**config.mk**
```make
export PLATFORM = asap7
export DESIGN_NAME = instr_sequencer_flat
export DESIGN_NICKNAME = d
export VERILOG_FILES = /design/src/rtl/instr_sequencer_if.sv /design/src/rtl/instr_sequencer.sv /design/src/flat_wrapper.sv
export SDC_FILE = /design/constraint.sdc
export NUM_CORES = 1
export LEC_CHECK = 0
export BUFFER_PORTS_ARGS = -buffer_cell BUFx2_ASAP7_75t_R
export CAP_MARGIN = 20
export CORE_ASPECT_RATIO = 0.9
export CORE_MARGIN = 1.2
export CORE_UTILIZATION = 30
export CORNER = TC
export CTS_CLUSTER_DIAMETER = 5
export DETAILED_ROUTE_END_ITERATION = 8
export SLEW_MARGIN = 20
export SYNTH_ARGS = -nofsm -noshare
export SYNTH_HDL_FRONTEND = slang
export SYNTH_SLANG_ARGS = --single-unit
```
**constraint.sdc**
```tcl
# times in ps, capacitances in fF
create_clock -name clk -period 280 [get_ports clk]
set_input_delay 28 -clock clk [delete_from_list [all_inputs] [get_ports clk]]
set_output_delay 28 -clock clk [all_outputs]
set_load 0.5 [all_outputs]
```
**src/rtl/instr_sequencer_if.sv**
```systemverilog
// instr_sequencer_if: bundles every sequencer signal except clk/rst.
//   master modport : sequencer side (drives PM_Addr, Ins_Q, gated strobes, status)
//   slave modport  : environment side (program memory, decoder, data memory, control)
// Optional macro: SEQ_SINGLE_STEP_EN adds the Step input.
interface instr_sequencer_if #(
    parameter int unsigned PC_WIDTH  = 8,
    parameter int unsigned INS_WIDTH = 13,
    parameter int unsigned CNT_WIDTH = 16
);
    logic                 Run;
    logic                 HaltReq;
`ifdef SEQ_SINGLE_STEP_EN
    logic                 Step;
`endif
    logic [PC_WIDTH-1:0]  PM_Addr;
    logic [INS_WIDTH-1:0] PM_Ins;
    logic [INS_WIDTH-1:0] Ins_Q;
    logic                 Dec_DataMem_WE;
    logic                 Dec_Reg_CE;
    logic                 Dec_Carry_CE;
    logic                 Dec_Accu_CE;
    logic                 DataMem_WE;
    logic                 Reg_CE;
    logic                 Carry_CE;
    logic                 Accu_CE;
    logic                 DM_Ready;
    logic                 Busy;
    logic                 Halted;
    logic [CNT_WIDTH-1:0] Retired;

    modport master (
`ifdef SEQ_SINGLE_STEP_EN
        input  Step,
`endif
        input  Run, HaltReq, PM_Ins, DM_Ready,
        input  Dec_DataMem_WE, Dec_Reg_CE, Dec_Carry_CE, Dec_Accu_CE,
        output PM_Addr, Ins_Q, DataMem_WE, Reg_CE, Carry_CE, Accu_CE,
        output Busy, Halted, Retired
    );

    modport slave (
`ifdef SEQ_SINGLE_STEP_EN
        output Step,
`endif
        output Run, HaltReq, PM_Ins, DM_Ready,
        output Dec_DataMem_WE, Dec_Reg_CE, Dec_Carry_CE, Dec_Accu_CE,
        input  PM_Addr, Ins_Q, DataMem_WE, Reg_CE, Carry_CE, Accu_CE,
        input  Busy, Halted, Retired
    );
endinterface

```
**src/rtl/instr_sequencer.sv**
```systemverilog
// instr_sequencer: fetch/execute sequencer for the 13-bit micro-core.
// Owns the PC, loads the instruction register from program memory, gates the
// decoder strobes to a single completing execute cycle, implements JMP/HALT
// and stalls data-memory instructions until DM_Ready.
// Ports:
//   clk, rst : clock, asynchronous active-high reset
//   bus      : instr_sequencer_if.master (PM bus, decoder strobes, DM_Ready,
//              Run/HaltReq control, Busy/Halted/Retired status)
// Optional macro: SEQ_SINGLE_STEP_EN enables the Step input (start one
// instruction from IDLE while Run is low).
module instr_sequencer #(
    parameter int unsigned PC_WIDTH  = 8,
    parameter int unsigned INS_WIDTH = 13,
    parameter int unsigned CNT_WIDTH = 16
) (
    input  logic                  clk,
    input  logic                  rst,
    instr_sequencer_if.master     bus
);
    localparam logic [1:0] StIdle  = 2'd0;
    localparam logic [1:0] StFetch = 2'd1;
    localparam logic [1:0] StExec  = 2'd2;
    localparam logic [1:0] StHalt  = 2'd3;

    localparam logic [4:0] OpJmp  = 5'b11110;
    localparam logic [4:0] OpHalt = 5'b11111;
    localparam logic [4:0] OpLdDm = 5'b11001;
    localparam logic [4:0] OpStDm = 5'b11100;

    logic [1:0]           state_q, state_d;
    logic [PC_WIDTH-1:0]  pc_q, pc_d;
    logic [INS_WIDTH-1:0] ins_q, ins_d;
    logic [CNT_WIDTH-1:0] retired_q, retired_d;

    logic [4:0] opcode;
    logic       is_jmp, is_halt, is_dm;
    logic       exec_done;
    logic       strobe_en;
    logic       start;

    assign opcode  = ins_q[INS_WIDTH-1 -: 5];
    assign is_jmp  = (opcode == OpJmp);
    assign is_halt = (opcode == OpHalt);
    assign is_dm   = (opcode[4:3] == 2'b01) || (opcode == OpLdDm) || (opcode == OpStDm);

    // An EXEC cycle completes unless it is a HALT or a DM access still waiting.
    assign exec_done = (state_q == StExec) && !is_halt && !(is_dm && !bus.DM_Ready);
    // JMP completes but never lets decoder strobes through.
    assign strobe_en = exec_done && !is_jmp;

`ifdef SEQ_SINGLE_STEP_EN
    assign start = bus.Run || bus.Step;
`else
    assign start = bus.Run;
`endif

    always_comb begin
        state_d   = state_q;
        pc_d      = pc_q;
        ins_d     = ins_q;
        retired_d = retired_q;
        case (state_q)
            StIdle: begin
                if (start) state_d = StFetch;
            end
            StFetch: begin
                ins_d   = bus.PM_Ins;
                state_d = StExec;
            end
            StExec: begin
                if (is_halt) begin
                    state_d = StHalt;
                end else if (exec_done) begin
                    pc_d      = is_jmp ? PC_WIDTH'(ins_q[7:0]) : pc_q + PC_WIDTH'(1);
                    retired_d = retired_q + CNT_WIDTH'(1);
                    if (bus.HaltReq)  state_d = StHalt;
                    else if (!bus.Run) state_d = StIdle;
                    else              state_d = StFetch;
                end
            end
            default: begin
                if (!bus.Run && !bus.HaltReq) state_d = StIdle;
            end
        endcase
    end

    always_ff @(posedge clk or posedge rst) begin
        if (rst) begin
            state_q   <= StIdle;
            pc_q      <= '0;
            ins_q     <= '0;
            retired_q <= '0;
        end else begin
            state_q   <= state_d;
            pc_q      <= pc_d;
            ins_q     <= ins_d;
            retired_q <= retired_d;
        end
    end

    assign bus.PM_Addr    = pc_q;
    assign bus.Ins_Q      = ins_q;
    assign bus.Busy       = (state_q == StFetch) || (state_q == StExec);
    assign bus.Halted     = (state_q == StHalt);
    assign bus.Retired    = retired_q;
    assign bus.DataMem_WE = strobe_en && bus.Dec_DataMem_WE;
    assign bus.Reg_CE     = strobe_en && bus.Dec_Reg_CE;
    assign bus.Carry_CE   = strobe_en && bus.Dec_Carry_CE;
    assign bus.Accu_CE    = strobe_en && bus.Dec_Accu_CE;
endmodule

```
**src/flat_wrapper.sv**
```systemverilog
// flat-port wrapper written by rule: the top's interface ports become plain ports
module instr_sequencer_flat 
#(
    parameter int unsigned PC_WIDTH  = 8,
    parameter int unsigned INS_WIDTH = 13,
    parameter int unsigned CNT_WIDTH = 16
)
  (clk, rst, bus_Run, bus_HaltReq, bus_PM_Ins, bus_DM_Ready, bus_Dec_DataMem_WE, bus_Dec_Reg_CE, bus_Dec_Carry_CE, bus_Dec_Accu_CE, bus_PM_Addr, bus_Ins_Q, bus_DataMem_WE, bus_Reg_CE, bus_Carry_CE, bus_Accu_CE, bus_Busy, bus_Halted, bus_Retired);
  instr_sequencer_if #(.PC_WIDTH(PC_WIDTH), .INS_WIDTH(INS_WIDTH), .CNT_WIDTH(CNT_WIDTH)) bus_i ();
  input  logic clk;
  input  logic rst;
  input wire logic [$bits(bus_i.Run)-1:0] bus_Run;
  input wire logic [$bits(bus_i.HaltReq)-1:0] bus_HaltReq;
  input wire logic [$bits(bus_i.PM_Ins)-1:0] bus_PM_Ins;
  input wire logic [$bits(bus_i.DM_Ready)-1:0] bus_DM_Ready;
  input wire logic [$bits(bus_i.Dec_DataMem_WE)-1:0] bus_Dec_DataMem_WE;
  input wire logic [$bits(bus_i.Dec_Reg_CE)-1:0] bus_Dec_Reg_CE;
  input wire logic [$bits(bus_i.Dec_Carry_CE)-1:0] bus_Dec_Carry_CE;
  input wire logic [$bits(bus_i.Dec_Accu_CE)-1:0] bus_Dec_Accu_CE;
  output wire logic [$bits(bus_i.PM_Addr)-1:0] bus_PM_Addr;
  output wire logic [$bits(bus_i.Ins_Q)-1:0] bus_Ins_Q;
  output wire logic [$bits(bus_i.DataMem_WE)-1:0] bus_DataMem_WE;
  output wire logic [$bits(bus_i.Reg_CE)-1:0] bus_Reg_CE;
  output wire logic [$bits(bus_i.Carry_CE)-1:0] bus_Carry_CE;
  output wire logic [$bits(bus_i.Accu_CE)-1:0] bus_Accu_CE;
  output wire logic [$bits(bus_i.Busy)-1:0] bus_Busy;
  output wire logic [$bits(bus_i.Halted)-1:0] bus_Halted;
  output wire logic [$bits(bus_i.Retired)-1:0] bus_Retired;
  assign bus_i.Run = bus_Run;
  assign bus_i.HaltReq = bus_HaltReq;
  assign bus_i.PM_Ins = bus_PM_Ins;
  assign bus_i.DM_Ready = bus_DM_Ready;
  assign bus_i.Dec_DataMem_WE = bus_Dec_DataMem_WE;
  assign bus_i.Dec_Reg_CE = bus_Dec_Reg_CE;
  assign bus_i.Dec_Carry_CE = bus_Dec_Carry_CE;
  assign bus_i.Dec_Accu_CE = bus_Dec_Accu_CE;
  assign bus_PM_Addr = bus_i.PM_Addr;
  assign bus_Ins_Q = bus_i.Ins_Q;
  assign bus_DataMem_WE = bus_i.DataMem_WE;
  assign bus_Reg_CE = bus_i.Reg_CE;
  assign bus_Carry_CE = bus_i.Carry_CE;
  assign bus_Accu_CE = bus_i.Accu_CE;
  assign bus_Busy = bus_i.Busy;
  assign bus_Halted = bus_i.Halted;
  assign bus_Retired = bus_i.Retired;
  instr_sequencer #(.PC_WIDTH(PC_WIDTH), .INS_WIDTH(INS_WIDTH), .CNT_WIDTH(CNT_WIDTH)) u_core (.clk(clk), .rst(rst), .bus(bus_i));
endmodule
```
After elaboration in Yosys (flattened, before gate mapping)
Cells that the tools add are included.
W data, S select, Z words.
- register bits after elaboration: 39
- output and inout bits: 43
- word-level logic and storage cells: 47
- add/sub/neg operators: 2
- equal/unequal tests: 10
- multiplexer cells: 8
- bitwise operators: 1
- reductions and logical operators: 22
- operator list (operator ; count):
    $eq A5 B5 Y1 const B ; 4
    $add A16 B1 Y16 const B ; 1
    $mux W2 ; 5
    $logic_and A1 B1 Y1 ; 9
    $add A8 B1 Y8 const B ; 1
    $mux W8 ; 1
    $logic_not A1 Y1 ; 6
    $pmux W2 S3 ; 1
    $reduce_and A3 Y1 ; 2
    $eq A2 B1 Y1 const B ; 2
    $eq A2 B2 Y1 const B ; 2
    $reduce_bool A4 Y1 ; 1
    $logic_or A1 B1 Y1 ; 3
    $ne A3 B1 Y1 const B ; 1
    $logic_not A2 Y1 ; 1
    $ne A2 B2 Y1 const B ; 1
    $mux W1 ; 1
    $not A1 Y1 ; 1

Logic depth before layout (Yosys ltp)
Gate-level depths: netlist (run 1).
- word-level depth: 9
- depth in mapped cells: 7

Worst setup path after synthesis (run 1)
No wires, ideal clock.
- path kind: reg-to-reg
- start: reg u_core.ins_q[11] (netlist: u_core.bus.Ins_Q[11])
- end: reg u_core.retired_q[11] (netlist: u_core.bus.Retired[11])
- library setup time: 24.8 ps
- data arrival time: 248.3 ps
- required time: 255.2 ps
- path slack: 6.9 ps
- stages on the path, launching flop included: 7
- path buffers: 1
- path through: DFFASRHQNx1 > OR5x1 > NAND3x1 > AO21x2 > BUFx6f > OR4x1 > XNOR2x1
- cells in the longest elaborated chain, start to end: 7
- RTL lines (element ; line ; source):
    from (decl) ; instr_sequencer.sv:32 ; logic [INS_WIDTH-1:0] ins_q, ins_d;
    from (signal assigned) ; instr_sequencer.sv:96 ; ins_q <= ins_d;
    $eq A5 B5 Y1 / $eq A2 B1 Y1 (equally long branches) ; instr_sequencer.sv:44 ; assign is_dm = (opcode[4:3] == 2'b01) || (opcode == OpLdDm) || (opcode == OpStDm);
    $logic_or A1 B1 Y1 (2 in a row) ; instr_sequencer.sv:44 ;
    $logic_and A1 B1 Y1 ; instr_sequencer.sv:47 ; assign exec_done = (state_q == StExec) && !is_halt && !(is_dm && !bus.DM_Ready);
    $logic_not A1 Y1 ; instr_sequencer.sv:47 ;
    $logic_and A1 B1 Y1 ; instr_sequencer.sv:47 ;
    $reduce_and A3 Y1 (no line) * ; - ;
    to (signal assigned) ; instr_sequencer.sv:97 ; retired_q <= retired_d;
    to (decl) ; instr_sequencer.sv:33 ; logic [CNT_WIDTH-1:0] retired_q, retired_d;
Every way passes the cells marked *; elsewhere a longest branch is shown, timed or not.
A chain may end at the register's enable or synchronous reset.

Worst setup path after layout (run 1)
- start: reg u_core.ins_q[10] (netlist: u_core.bus.Ins_Q[10])
- end: out bus_Carry_CE
- cells in the longest elaborated chain, start to end: 8
- RTL lines (element ; line ; source):
    $eq A5 B5 Y1 ; instr_sequencer.sv:44 ;
    $logic_or A1 B1 Y1 (2 in a row) ; instr_sequencer.sv:44 ;
    $logic_and A1 B1 Y1 ; instr_sequencer.sv:47 ;
    $logic_not A1 Y1 ; instr_sequencer.sv:47 ;
    $logic_and A1 B1 Y1 ; instr_sequencer.sv:47 ;
    $logic_and A1 B1 Y1 * ; instr_sequencer.sv:49 ; assign strobe_en = exec_done && !is_jmp;
    $logic_and A1 B1 Y1 * ; instr_sequencer.sv:108 ; assign bus.Carry_CE = strobe_en && bus.Dec_Carry_CE;
    to (decl) ; flat_wrapper.sv:24 ; output wire logic [$bits(bus_i.Carry_CE)-1:0] bus_Carry_CE;
Marked as above.

==> results.toml, run 1 <==
[detailed_routing]
dr.first_iter.drc_count = 49
route.vias.total = 2475
detailroute.wirelength.m3_um = 336
avgRoutedWirePerCell_um = 1.653
m4WireLength_um = 50
final_antenna_net_count = 0
routedLengthm2_um = 277
drc = 0
finalWirelength_um = 704
detail_route.vias_per_cell = 5.810
first_pass_iters = 3

[cts]
numCtsBuffers = 5
clock_tree.htree_level_count = 2
clkSinkCount = 39
insertion_delay_ps = 55
clockBufferDepth = 2
ctsRootBufferMaster = "BUFx4"
cts.clk_slew.worst_paths_ps = 21
tritoncts_clock_tree = "built"

[pwr]
max-vdd-ir-drop_mv = 5.034
power_frac_clock_pct = 10.2
static-leakage-power_nw = 32.01
part_of_the_power_in_combinational_logic_pct = 58.6
sw_frac_of_total_pct = 35.85
power.density_mw_per_mm2 = 24210
seqPwrFrac_pct = 31.1
power.total_w = 0.001043
power.switching_w = 0.0003741
power.internal_w = 0.0006692

[synthesis]
ys_dominant_reg_cell = "DFFASRHQNx1"
syn-mean-instance-area_um2 = 0.1448
post_synth_main_area_contributors = "DFFASRHQNx1 47%, XNOR2x1 6.2%, AO21x1 5.9%, OA21x2 5.9%, INVx1 5.5%"
ys.warnings.count = 1
netlist_instances = 215
post-synth-top-area-fraction_pct = 47.49
synth-async-reset-ratio_pct = 100.0
synth-seq-cells = 39
post-synth-top-area-cell = "DFFASRHQNx1"
synth.distinct_cells = 31
netlist_area_um2 = 31.13
synth-seq-area-share_pct = 47.49

[sta]
worst-slew-pin-transition_ps = 117.1
setup_violations = 11
max_clock_freq_mhz = 3164
fin_skew_ps = 3.040
hold_slack_ps = 8.660
unrepaired_setup_endpoints_after_global_routing = "true"
fin_ws_ps = -36.03
timing.max_slew.rel_slack_pct = 63.41
final-hold-violation-count = 0
report.final.slew_viol_count = 0
min_period_ps = 316.0
final_min_period_over_clock_period_pct = 112.9

[job]
maxCapViolations = 0

[floorplanning]
fp.dieH_um = 12.06
coreArea_um2 = 101.0
fp-row-count = 35
boundaryPins = 65
start_util_pct = 30.81
floorplan.die.width_um = 13.14
dieArea_um2 = 158.5

[layout]
syn2layout_area_growth_pct = 38.46
fin_cells = 426
layout.filler_cells = 563
multi_input_area_um2 = 13.50
num-nets-final = 377
most-common-layout-cells = "75 x BUFx2, 39 x INVx1, 39 x DFFASRHQNx1, 39 x TIEHIx1, 29 x BUFx3"
final_layout_size_suffix_gt1_share_pct = 44.10
final-seq-area_um2 = 14.78
antenna-diode-count = 0
postLayoutCoreUtil_pct = 42.66
most_common_library_cell_in_the_layout_ignoring_fill_and_taps = "BUFx2"

[setup_path]
cp_data_required_time_ps = 252
crit_path_largest_cell_delay_ps = 62
combined_buffer_and_inverter_count_along_the_critical_path = 3
critPathSlowestCell = "DFFASRHQNx1"
critPathMostFrequentCell = "BUFx3"
r2r_slack_ps = -9
critPathKind = "register to primary output"
arrival_ps = 288
critical-path-top-delay-family = "buffers and inverters"
cp-start-kind = "register"
max_fo_critical_path = 5
worst_setup_path_end_kind = "primary output"
crit_chain = "BUFx3 > XOR2x2 > AO21x1 > BUFx3 > AOI21x1 > AND3x1 > BUFx3"

[global_routing]
grt_max_degree = 40
grt_pass1_vias = 2373
grt.overflow.total = 0
grt_first_pass_wirelength_mm = 1.157
grt_use_total_pct = 5.508

[place]
post-place-cells = 398
finalWeightedCongestion = 0.5277
io_buffer_count = 64
dpl.hpwl_um = 555

[hold_path]
min_path_type = "primary input to register"

[outcome]
violations_in_the_final_reports = "setup timing"
outcome = "finished, violations left"
-- worst reg2reg max path, stage by stage (launching register included) --
cell	delay (ps)
DFFASRHQNx1	73
OR5x1	56
NAND3x1	20
BUFx3	23
AOI21x1	17
BUFx3	29
BUFx6f	18
AOI21x1	10
OA211x2	27
-- metrics by stage --
| stage | TNS (ps) | cell area, um^2 | worst slack, ps |
|---|---|---|---|
| floorplan | 0 | 32.79 | 6.894 |
| global placement | -18.33 | 40.39 | -4.744 |
| detailed placement | -50.66 | 40.39 | -10.02 |
| CTS | -147.9 | 43.10 | -35.21 |
| global route | -254.1 | 43.10 | -44.11 |
| finish | -163.1 | 43.10 | -36.03 |
-- cell type report --
type | count | area share (%)
Sequential cell | 39 | 34.30
Tie cell | 39 | 3.958
Inverter | 40 | 4.093
Tap cell | 70 | 4.736
Clock buffer | 8 | 1.996
Timing Repair Buffer | 106 | 19.59
Multi-Input combinational cell | 124 | 31.33
-- routing by layer --
metal | part of all wire [%] | GRT usage [%] | vias up
M7 | 0 | 0 | -
M6 | 0 | 0 | 0
M5 | 5.5 | 2.241 | 0
M4 | 7.1 | 1.817 | 40
M3 | 48 | 10.72 | 138
M2 | 39 | 12.13 | 1353
M1 | - | - | 944
-- kinds of logic after synthesis --
logic type	share of synthesized area (%)
other	0.1405
AOI/OAI and AO/OA	19.91
xor gates and xnor gates	8.244
buffers and inverters	8.993
DFF	47.49
and+or+nand+nor	15.22
-- registers in the layout, summed over array words and instances (netlist names) --
register,count
u_core.bus.Ins_Q,13
u_core.bus.PM_Addr,8
u_core.bus.Retired,16
u_core.state_q,2
-- cell usage after synthesis, types with 4 or more instances --
cell         instances
DFFASRHQNx1         39
INVx1               39
AO21x1              21
OA21x2              18
OR3x1               15
XNOR2x1             11
BUFx2                7
OR4x1                7
OAI21x1              5
OR5x1                5
AND2x2               4
AND3x1               4
AOI21x1              4
OA211x2              4
-- path summary, 6_finish.rpt --
| kind | cells after the start | endpoint | startpoint |
|---|---|---|---|
| max in group asynchronous | 3 | u_core.bus.Ins_Q[5]$_DFFE_PP0P_ | rst |
| worst min-delay path | 3 | u_core.state_q[1]$_DFFE_PP0P_ | bus_HaltReq |
| worst min register to register | 2 | u_core.bus.Retired[15]$_DFFE_PP0P_ | u_core.bus.Retired[15]$_DFFE_PP0P_ |
| worst max-delay path | 7 | bus_Carry_CE | u_core.bus.Ins_Q[10]$_DFFE_PP0P_ |
| worst max register to register | 8 | u_core.bus.PM_Addr[2]$_DFFE_PP0P_ | u_core.bus.Ins_Q[8]$_DFFE_PP0P_ |
| min in group asynchronous | 3 | u_core.bus.Retired[10]$_DFFE_PP0P_ | rst |
-- what timing repair did --
item | 4_1_cts | 5_1_grt
setup buffers | 7 | 0
pin swaps | 4 | 7
gates resized for setup | 8 | 0
endpoints found under the hold margin | 13 | 0
hold buffers | 13 | 0
setup endpoints to repair | 12 | 15
-- power by group through the flow --
stage               sequential (W)  clock, W  combinational [W]
floorplan                 0.000335         0           0.000386
global placement          0.000330         0           0.000565
detailed placement        0.000332         0           0.000570
CTS                       0.000325  0.000108           0.000618
global route              0.000330  0.000113           0.000646
finish                    0.000325  0.000107           0.000612
Power figures use the tool's default switching activity.
==> run 2, diff against run 1 <==
SETUP_SLACK_MARGIN = 50.0   (was not set)
==> run 2 against run 1 <==
The run still ends with setup timing unresolved; power increased by 5.0%; wire length increased by 1.7%; clock skew increased by 0.49 ps; non-clock buffer count increased by 9; setup slack improved by 15 ps; critical path depth decreased by 1; die area unchanged; sequential power about the same; fmax increased by 4.9%.
==> results.toml, run 2 (same netlist as run 1, synthesis figures left out) <==
[cts]
clock_tree.htree_level_count = 2
cts.clk_slew.worst_paths_ps = 22
tritoncts_clock_tree = "built"
numCtsBuffers = 5
ctsRootBufferMaster = "BUFx4"
clockBufferDepth = 2
clkSinkCount = 39
insertion_delay_ps = 55

[global_routing]
grt_use_m2_pct = 11.25
grt.overflow.total = 0
grt_first_pass_wirelength_mm = 1.158
grt_use_total_pct = 5.518
grt_use_m4_pct = 1.547
gr-usage-m3_pct = 11.53
grt_max_degree = 40
grt_pass1_vias = 2434
highest_utilization_routing_layer_at_the_global_route_stage = "M3"

[floorplanning]
fp-row-count = 35
fp.dieH_um = 12.06
dieArea_um2 = 158.5
boundaryPins = 65
coreArea_um2 = 101.0
start_util_pct = 30.81
floorplan.die.width_um = 13.14

[pwr]
power.density_mw_per_mm2 = 24660
part_of_the_power_in_combinational_logic_pct = 60.6
power_frac_clock_pct = 9.7
power.total_w = 0.001095
max-vdd-ir-drop_mv = 5.052
static-leakage-power_nw = 34.19
power.switching_w = 0.0003873
sw_frac_of_total_pct = 35.36
seqPwrFrac_pct = 29.7
power.internal_w = 0.0007081

[outcome]
violations_in_the_final_reports = "setup timing"
outcome = "finished, violations left"

[detailed_routing]
m4WireLength_um = 47
avgRoutedWirePerCell_um = 1.642
final_antenna_net_count = 0
first_pass_iters = 3
drc = 0
finalWirelength_um = 716
routedLengthm2_um = 256
detail_route.vias_per_cell = 5.766
detailroute.wirelength.m3_um = 368
dr.first_iter.drc_count = 80
route.vias.total = 2514

[sta]
final-hold-violation-count = 0
totalNegativeSetupSlack_ps = -83.47
fin_skew_ps = 3.534
fin_ws_ps = -21.23
report.final.slew_viol_count = 0
unrepaired_setup_endpoints_after_global_routing = "true"
setup_violations = 4
timing.max_slew.rel_slack_pct = 63.71
max_clock_freq_mhz = 3320
min_period_ps = 301.2
final_min_period_over_clock_period_pct = 107.6
worst-slew-pin-transition_ps = 116.1

[setup_path]
cp-start-kind = "register"
crit_chain = "XOR2x2 > AO21x1 > BUFx3 > AOI21x1 > AND3x1 > BUFx3"
r2r_cells = 6
max_fo_critical_path = 5
critical-path-top-delay-family = "flip-flops"
endpoint = "bus_Reg_CE"
critical_path.reg2reg.startpoint = "u_core.bus.Ins_Q[10]$_DFFE_PP0P_"
critPathMostFrequentCell = "BUFx3"
cp.depth = 6
arrival_ps = 273
cp_data_required_time_ps = 252
r2r_slack_ps = 2
combined_buffer_and_inverter_count_along_the_critical_path = 2
startpoint = "u_core.bus.Ins_Q[10]$_DFFE_PP0P_"
crit_path_largest_cell_delay_ps = 68
critical_path.reg2reg.endpoint = "u_core.bus.Retired[12]$_DFFE_PP0P_"
critPathKind = "register to primary output"
critPathSlowestCell = "DFFASRHQNx1"
worst_setup_path_end_kind = "primary output"

[layout]
final_layout_size_suffix_gt1_share_pct = 45.90
layout.filler_cells = 541
largest_register_ff_count = 16
postLayoutCoreUtil_pct = 43.97
syn2layout_area_growth_pct = 42.72
num-nets-final = 387
most_common_library_cell_in_the_layout_ignoring_fill_and_taps = "BUFx2"
most-common-layout-cells = "73 x BUFx2, 39 x DFFASRHQNx1, 39 x TIEHIx1, 38 x INVx1, 34 x BUFx3"
antenna-diode-count = 0

[job]
maxCapViolations = 0

[place]
io_buffer_count = 64
finalWeightedCongestion = 0.5331
dpl.hpwl_um = 544.4

[hold_path]
min_path_type = "primary input to register"
[run 2: layout make-up]
class                   instances  area, um^2  area share, %
multi-input cells             125       13.65          30.72
inverters                      40       1.779          4.004
repair buffers                115       9.608          21.63
well taps                      70       2.041          4.595
tie cells                      39       1.706          3.840
flip-flops and latches         39       14.78          33.28
clock buffers                   8      0.8602          1.936
[run 2: how the worst min path moves through the flow]
| stage | from | to | slack (ps) | depth (start not counted) |
|---|---|---|---|---|
| floorplan | bus_PM_Ins[0] | u_core.bus.Ins_Q[0]$_DFFE_PP0P_ | 39 | 1 |
| global placement | bus_PM_Ins[11] | u_core.bus.Ins_Q[11]$_DFFE_PP0P_ | 55 | 2 |
| detailed placement | bus_PM_Ins[8] | u_core.bus.Ins_Q[8]$_DFFE_PP0P_ | 55 | 2 |
| CTS | bus_HaltReq | u_core.state_q[1]$_DFFE_PP0P_ | 5 | 3 |
| global route | bus_HaltReq | u_core.state_q[1]$_DFFE_PP0P_ | 3 | 3 |
| finish | bus_HaltReq | u_core.state_q[1]$_DFFE_PP0P_ | 6 | 3 |
[run 2: timing repair]
item	4_1_cts	5_1_grt
hold buffers	13	0
endpoints found under the hold margin	13	0
gates resized for setup	20	2
setup endpoints to repair	44	31
pin swaps	20	1
cloned	2	1
setup buffers	11	2
[run 2: worst register-to-register path, stage delays in order, from the launching register on]
cell	delay, ps
DFFASRHQNx1	68
OR5x1	59
NAND3x1	25
AO21x2	34
BUFx6f	26
OR5x1	27
XNOR2x1	23
[run 2: power by group through the flow]
stage / registers, W / clock network (W) / logic (W)
4_1_cts: 0.000326 / 0.000108 / 0.000654
5_1_grt: 0.000330 / 0.000113 / 0.000698
3_5_place_dp: 0.000331 / 0 / 0.000573
2_1_floorplan: 0.000335 / 0 / 0.000387
3_3_place_gp: 0.000329 / 0 / 0.000570
6_report: 0.000325 / 0.000106 / 0.000664
[run 2: per-layer routing]
| metal | vias up | part of all wire [%] |
|---|---|---|
| M2 | 1345 | 36 |
| M1 | 967 | - |
| M6 | 0 | 0 |
| M3 | 148 | 51 |
| M5 | 0 | 6.3 |
| M4 | 54 | 6.6 |
| M7 | - | 0 |
[run 2: through the flow]
stage / instance area, um^2 / hold slack, ps / setup WS, ps / instances
after floorplan: 32.82 / 38.67 / 12.56 / 253
after global placement: 40.53 / 55.46 / -4.949 / 399
after detailed placement: 40.53 / 55.49 / -7.115 / 399
after CTS: 44.10 / 4.516 / -22.47 / 433
after global routing: 44.43 / 2.990 / -30.02 / 436
final: 44.43 / 6.006 / -21.23 / 436
==> run 3, diff against run 2 <==
--- a/config.mk
+++ b/config.mk
@@ -11,3 +11,3 @@
 export CORE_MARGIN = 1.2
-export CORE_UTILIZATION = 30
+export CORE_UTILIZATION = 40
 export CORNER = TC
@@ -15,2 +15,3 @@
 export DETAILED_ROUTE_END_ITERATION = 8
+export PLACE_DENSITY = 0.67
 export SETUP_SLACK_MARGIN = 50.0
--- a/constraint.sdc
+++ b/constraint.sdc
@@ -4,2 +4,2 @@
 set_output_delay 28 -clock clk [all_outputs]
-set_load 0.5 [all_outputs]
+set_load 5 [all_outputs]
==> run 3 against run 2 <==
The flow still finishes with violations (setup timing); combinational power grew 27%; global-route usage grew 1.2 points; critical path depth is the same; register-to-register slack lost 29 ps; final cell count shrank 2.3%; die area shrank 21%; hold slack lost 2.8 ps; critical endpoint is now bus_Carry_CE.
==> results.toml, run 3 (same netlist as run 1, synthesis figures left out) <==
[sta]
fin_ws_ps = -38.00
report.final.slew_viol_count = 0
min_period_ps = 318.0
fin_skew_ps = 4.731
unrepaired_setup_endpoints_after_global_routing = "true"
final-hold-violation-count = 0
worst-slew-pin-transition_ps = 114.0
setup_violations = 29
max_clock_freq_mhz = 3145
final_min_period_over_clock_period_pct = 113.6
timing.max_slew.rel_slack_pct = 64.38
hold_slack_ps = 3.195

[place]
post-place-cells = 386
placement.setup.worst_slack_ps = -7.006
finalWeightedCongestion = 0.5566
io_buffer_count = 64
dpl.hpwl_um = 501.9

[pwr]
power.density_mw_per_mm2 = 28320
power_frac_clock_pct = 8.0
power.total_w = 0.001268
power.internal_w = 0.0007311
max-vdd-ir-drop_mv = 6.809
static-leakage-power_nw = 35.75
seqPwrFrac_pct = 25.7
sw_frac_of_total_pct = 42.35
part_of_the_power_in_combinational_logic_pct = 66.3
power.switching_w = 0.0005371

[setup_path]
critical_path.reg2reg.endpoint = "u_core.bus.PM_Addr[2]$_DFFE_PP0P_"
crit_chain = "OR5x1 > NAND3x1 > BUFx3 > AOI21x1 > AND3x2 > BUFx6f"
cp_data_required_time_ps = 252
arrival_ps = 290
r2r_cells = 9
critPathSlowestCell = "DFFASRHQNx1"
r2r_slack_ps = -27
critPathKind = "register to primary output"
max_fo_critical_path = 5
combined_buffer_and_inverter_count_along_the_critical_path = 2
cp-start-kind = "register"
crit_path_largest_cell_delay_ps = 76
worst_setup_path_end_kind = "primary output"
critical-path-top-delay-family = "simple AND/OR/NAND/NOR gates"
critical_path.reg2reg.startpoint = "u_core.bus.Ins_Q[8]$_DFFE_PP0P_"

[detailed_routing]
route.vias.total = 2522
first_pass_iters = 4
dr.first_iter.drc_count = 64
detail_route.vias_per_cell = 5.920
drc = 0
final_antenna_net_count = 0
finalWirelength_um = 672
avgRoutedWirePerCell_um = 1.577

[layout]
fin_cells = 426
syn2layout_area_growth_pct = 43.84
antenna-diode-count = 0
largest_register_ff_count = 16
most_common_library_cell_in_the_layout_ignoring_fill_and_taps = "BUFx2"
final_layout_size_suffix_gt1_share_pct = 47.81
most-common-layout-cells = "74 x BUFx2, 39 x DFFASRHQNx1, 39 x TIEHIx1, 37 x INVx1, 30 x BUFx3"
num-nets-final = 387
postLayoutCoreUtil_pct = 59.86

[floorplanning]
fp.dieH_um = 10.77
start_util_pct = 41.62
dieArea_um2 = 126.0
fp-row-count = 30
boundaryPins = 65
floorplan.die.width_um = 11.70
coreArea_um2 = 74.80

[hold_path]
hold_depth = 3
holdPathEnd = "u_core.state_q[1]$_DFFE_PP0P_"
min_path_type = "primary input to register"
hold_start = "bus_HaltReq"

[cts]
clockBufferDepth = 2
numCtsBuffers = 5
clock_tree.htree_level_count = 2
clkSinkCount = 39
tritoncts_clock_tree = "built"
cts.clk_slew.worst_paths_ps = 35
insertion_delay_ps = 53
ctsRootBufferMaster = "BUFx2"

[global_routing]
grt_use_total_pct = 6.671
grt_first_pass_wirelength_mm = 1.081
grt_max_degree = 40
grt_pass1_vias = 2355
grt.overflow.total = 0

[job]
maxCapViolations = 0

[outcome]
violations_in_the_final_reports = "setup timing"
outcome = "finished, violations left"
-- run 3: per-layer routing --
layer | global-route usage (%) | up-vias | wire, um | share of wire, %
M1 | - | 969 | - | -
M2 | 14.11 | 1343 | 232 | 35
M3 | 13.59 | 155 | 337 | 50
M4 | 2.071 | 53 | 60 | 8.9
M5 | 2.805 | 2 | 42 | 6.3
M6 | 0 | 0 | 0 | 0
M7 | 0 | - | 0 | 0
-- run 3: repair_timing --
action                     in CTS  in global routing
pin swaps                      14                  3
resized for setup              25                 14
hold endpoints to repair       13                  0
cloned                          1                  0
hold buffers                   13                  0
setup buffers                  12                  6
setup endpoints to repair      44                 34
-- run 3: how the worst max path moves through the flow --
stage | slack (ps) | from | end | cells past startpoint
floorplan | 9 | u_core.bus.Ins_Q[8]$_DFFE_PP0P_ | u_core.bus.Retired[14]$_DFFE_PP0P_ | 6
global placement | -3 | u_core.bus.Ins_Q[10]$_DFFE_PP0P_ | u_core.bus.PM_Addr[5]$_DFFE_PP0P_ | 6
detailed placement | -7 | u_core.bus.Ins_Q[10]$_DFFE_PP0P_ | u_core.bus.PM_Addr[5]$_DFFE_PP0P_ | 6
CTS | -38 | u_core.bus.Ins_Q[8]$_DFFE_PP0P_ | bus_Carry_CE | 6
global route | -50 | u_core.bus.Ins_Q[8]$_DFFE_PP0P_ | bus_Accu_CE | 6
finish | -38 | u_core.bus.Ins_Q[8]$_DFFE_PP0P_ | bus_Carry_CE | 6
-- run 3: worst register-to-register path, delay by kind of cell, from the launching register on --
kind / cells / stage delay, ps
buffers and inverters: 4 / 87
and+or+nand+nor: 2 / 76
AOI/OAI and AO/OA: 3 / 54
DFF: 1 / 76
-- run 3: final cells by class --
cell class	instances	area, um^2
sequential	39	14.78
tap	60	1.750
timing repair buffer	116	10.25
fill	415	30.02
tie	39	1.706
clock inverter	1	0.07290
inverter	40	1.793
clock buffer	7	0.7436
multi-input combinational	124	13.68
-- run 3: per-stage QoR --
stage | instance area [um^2] | setup TNS [ps]
2_1_floorplan | 32.86 | 0
3_3_place_gp | 40.04 | -8.660
3_5_place_dp | 40.04 | -31.24
4_1_cts | 43.77 | -256.8
5_1_grt | 44.78 | -611.1
6_report | 44.78 | -359.0
-- run 3: power by group through the flow --
stage / Sequential [W] / Combinational (W) / Clock, W
CTS: 0.000327 / 0.000799 / 0.000102
detailed placement: 0.000334 / 0.000709 / 0
global route: 0.000331 / 0.000875 / 0.000108
global placement: 0.000333 / 0.000704 / 0
floorplan: 0.000335 / 0.000533 / 0
finish: 0.000326 / 0.000841 / 0.000101
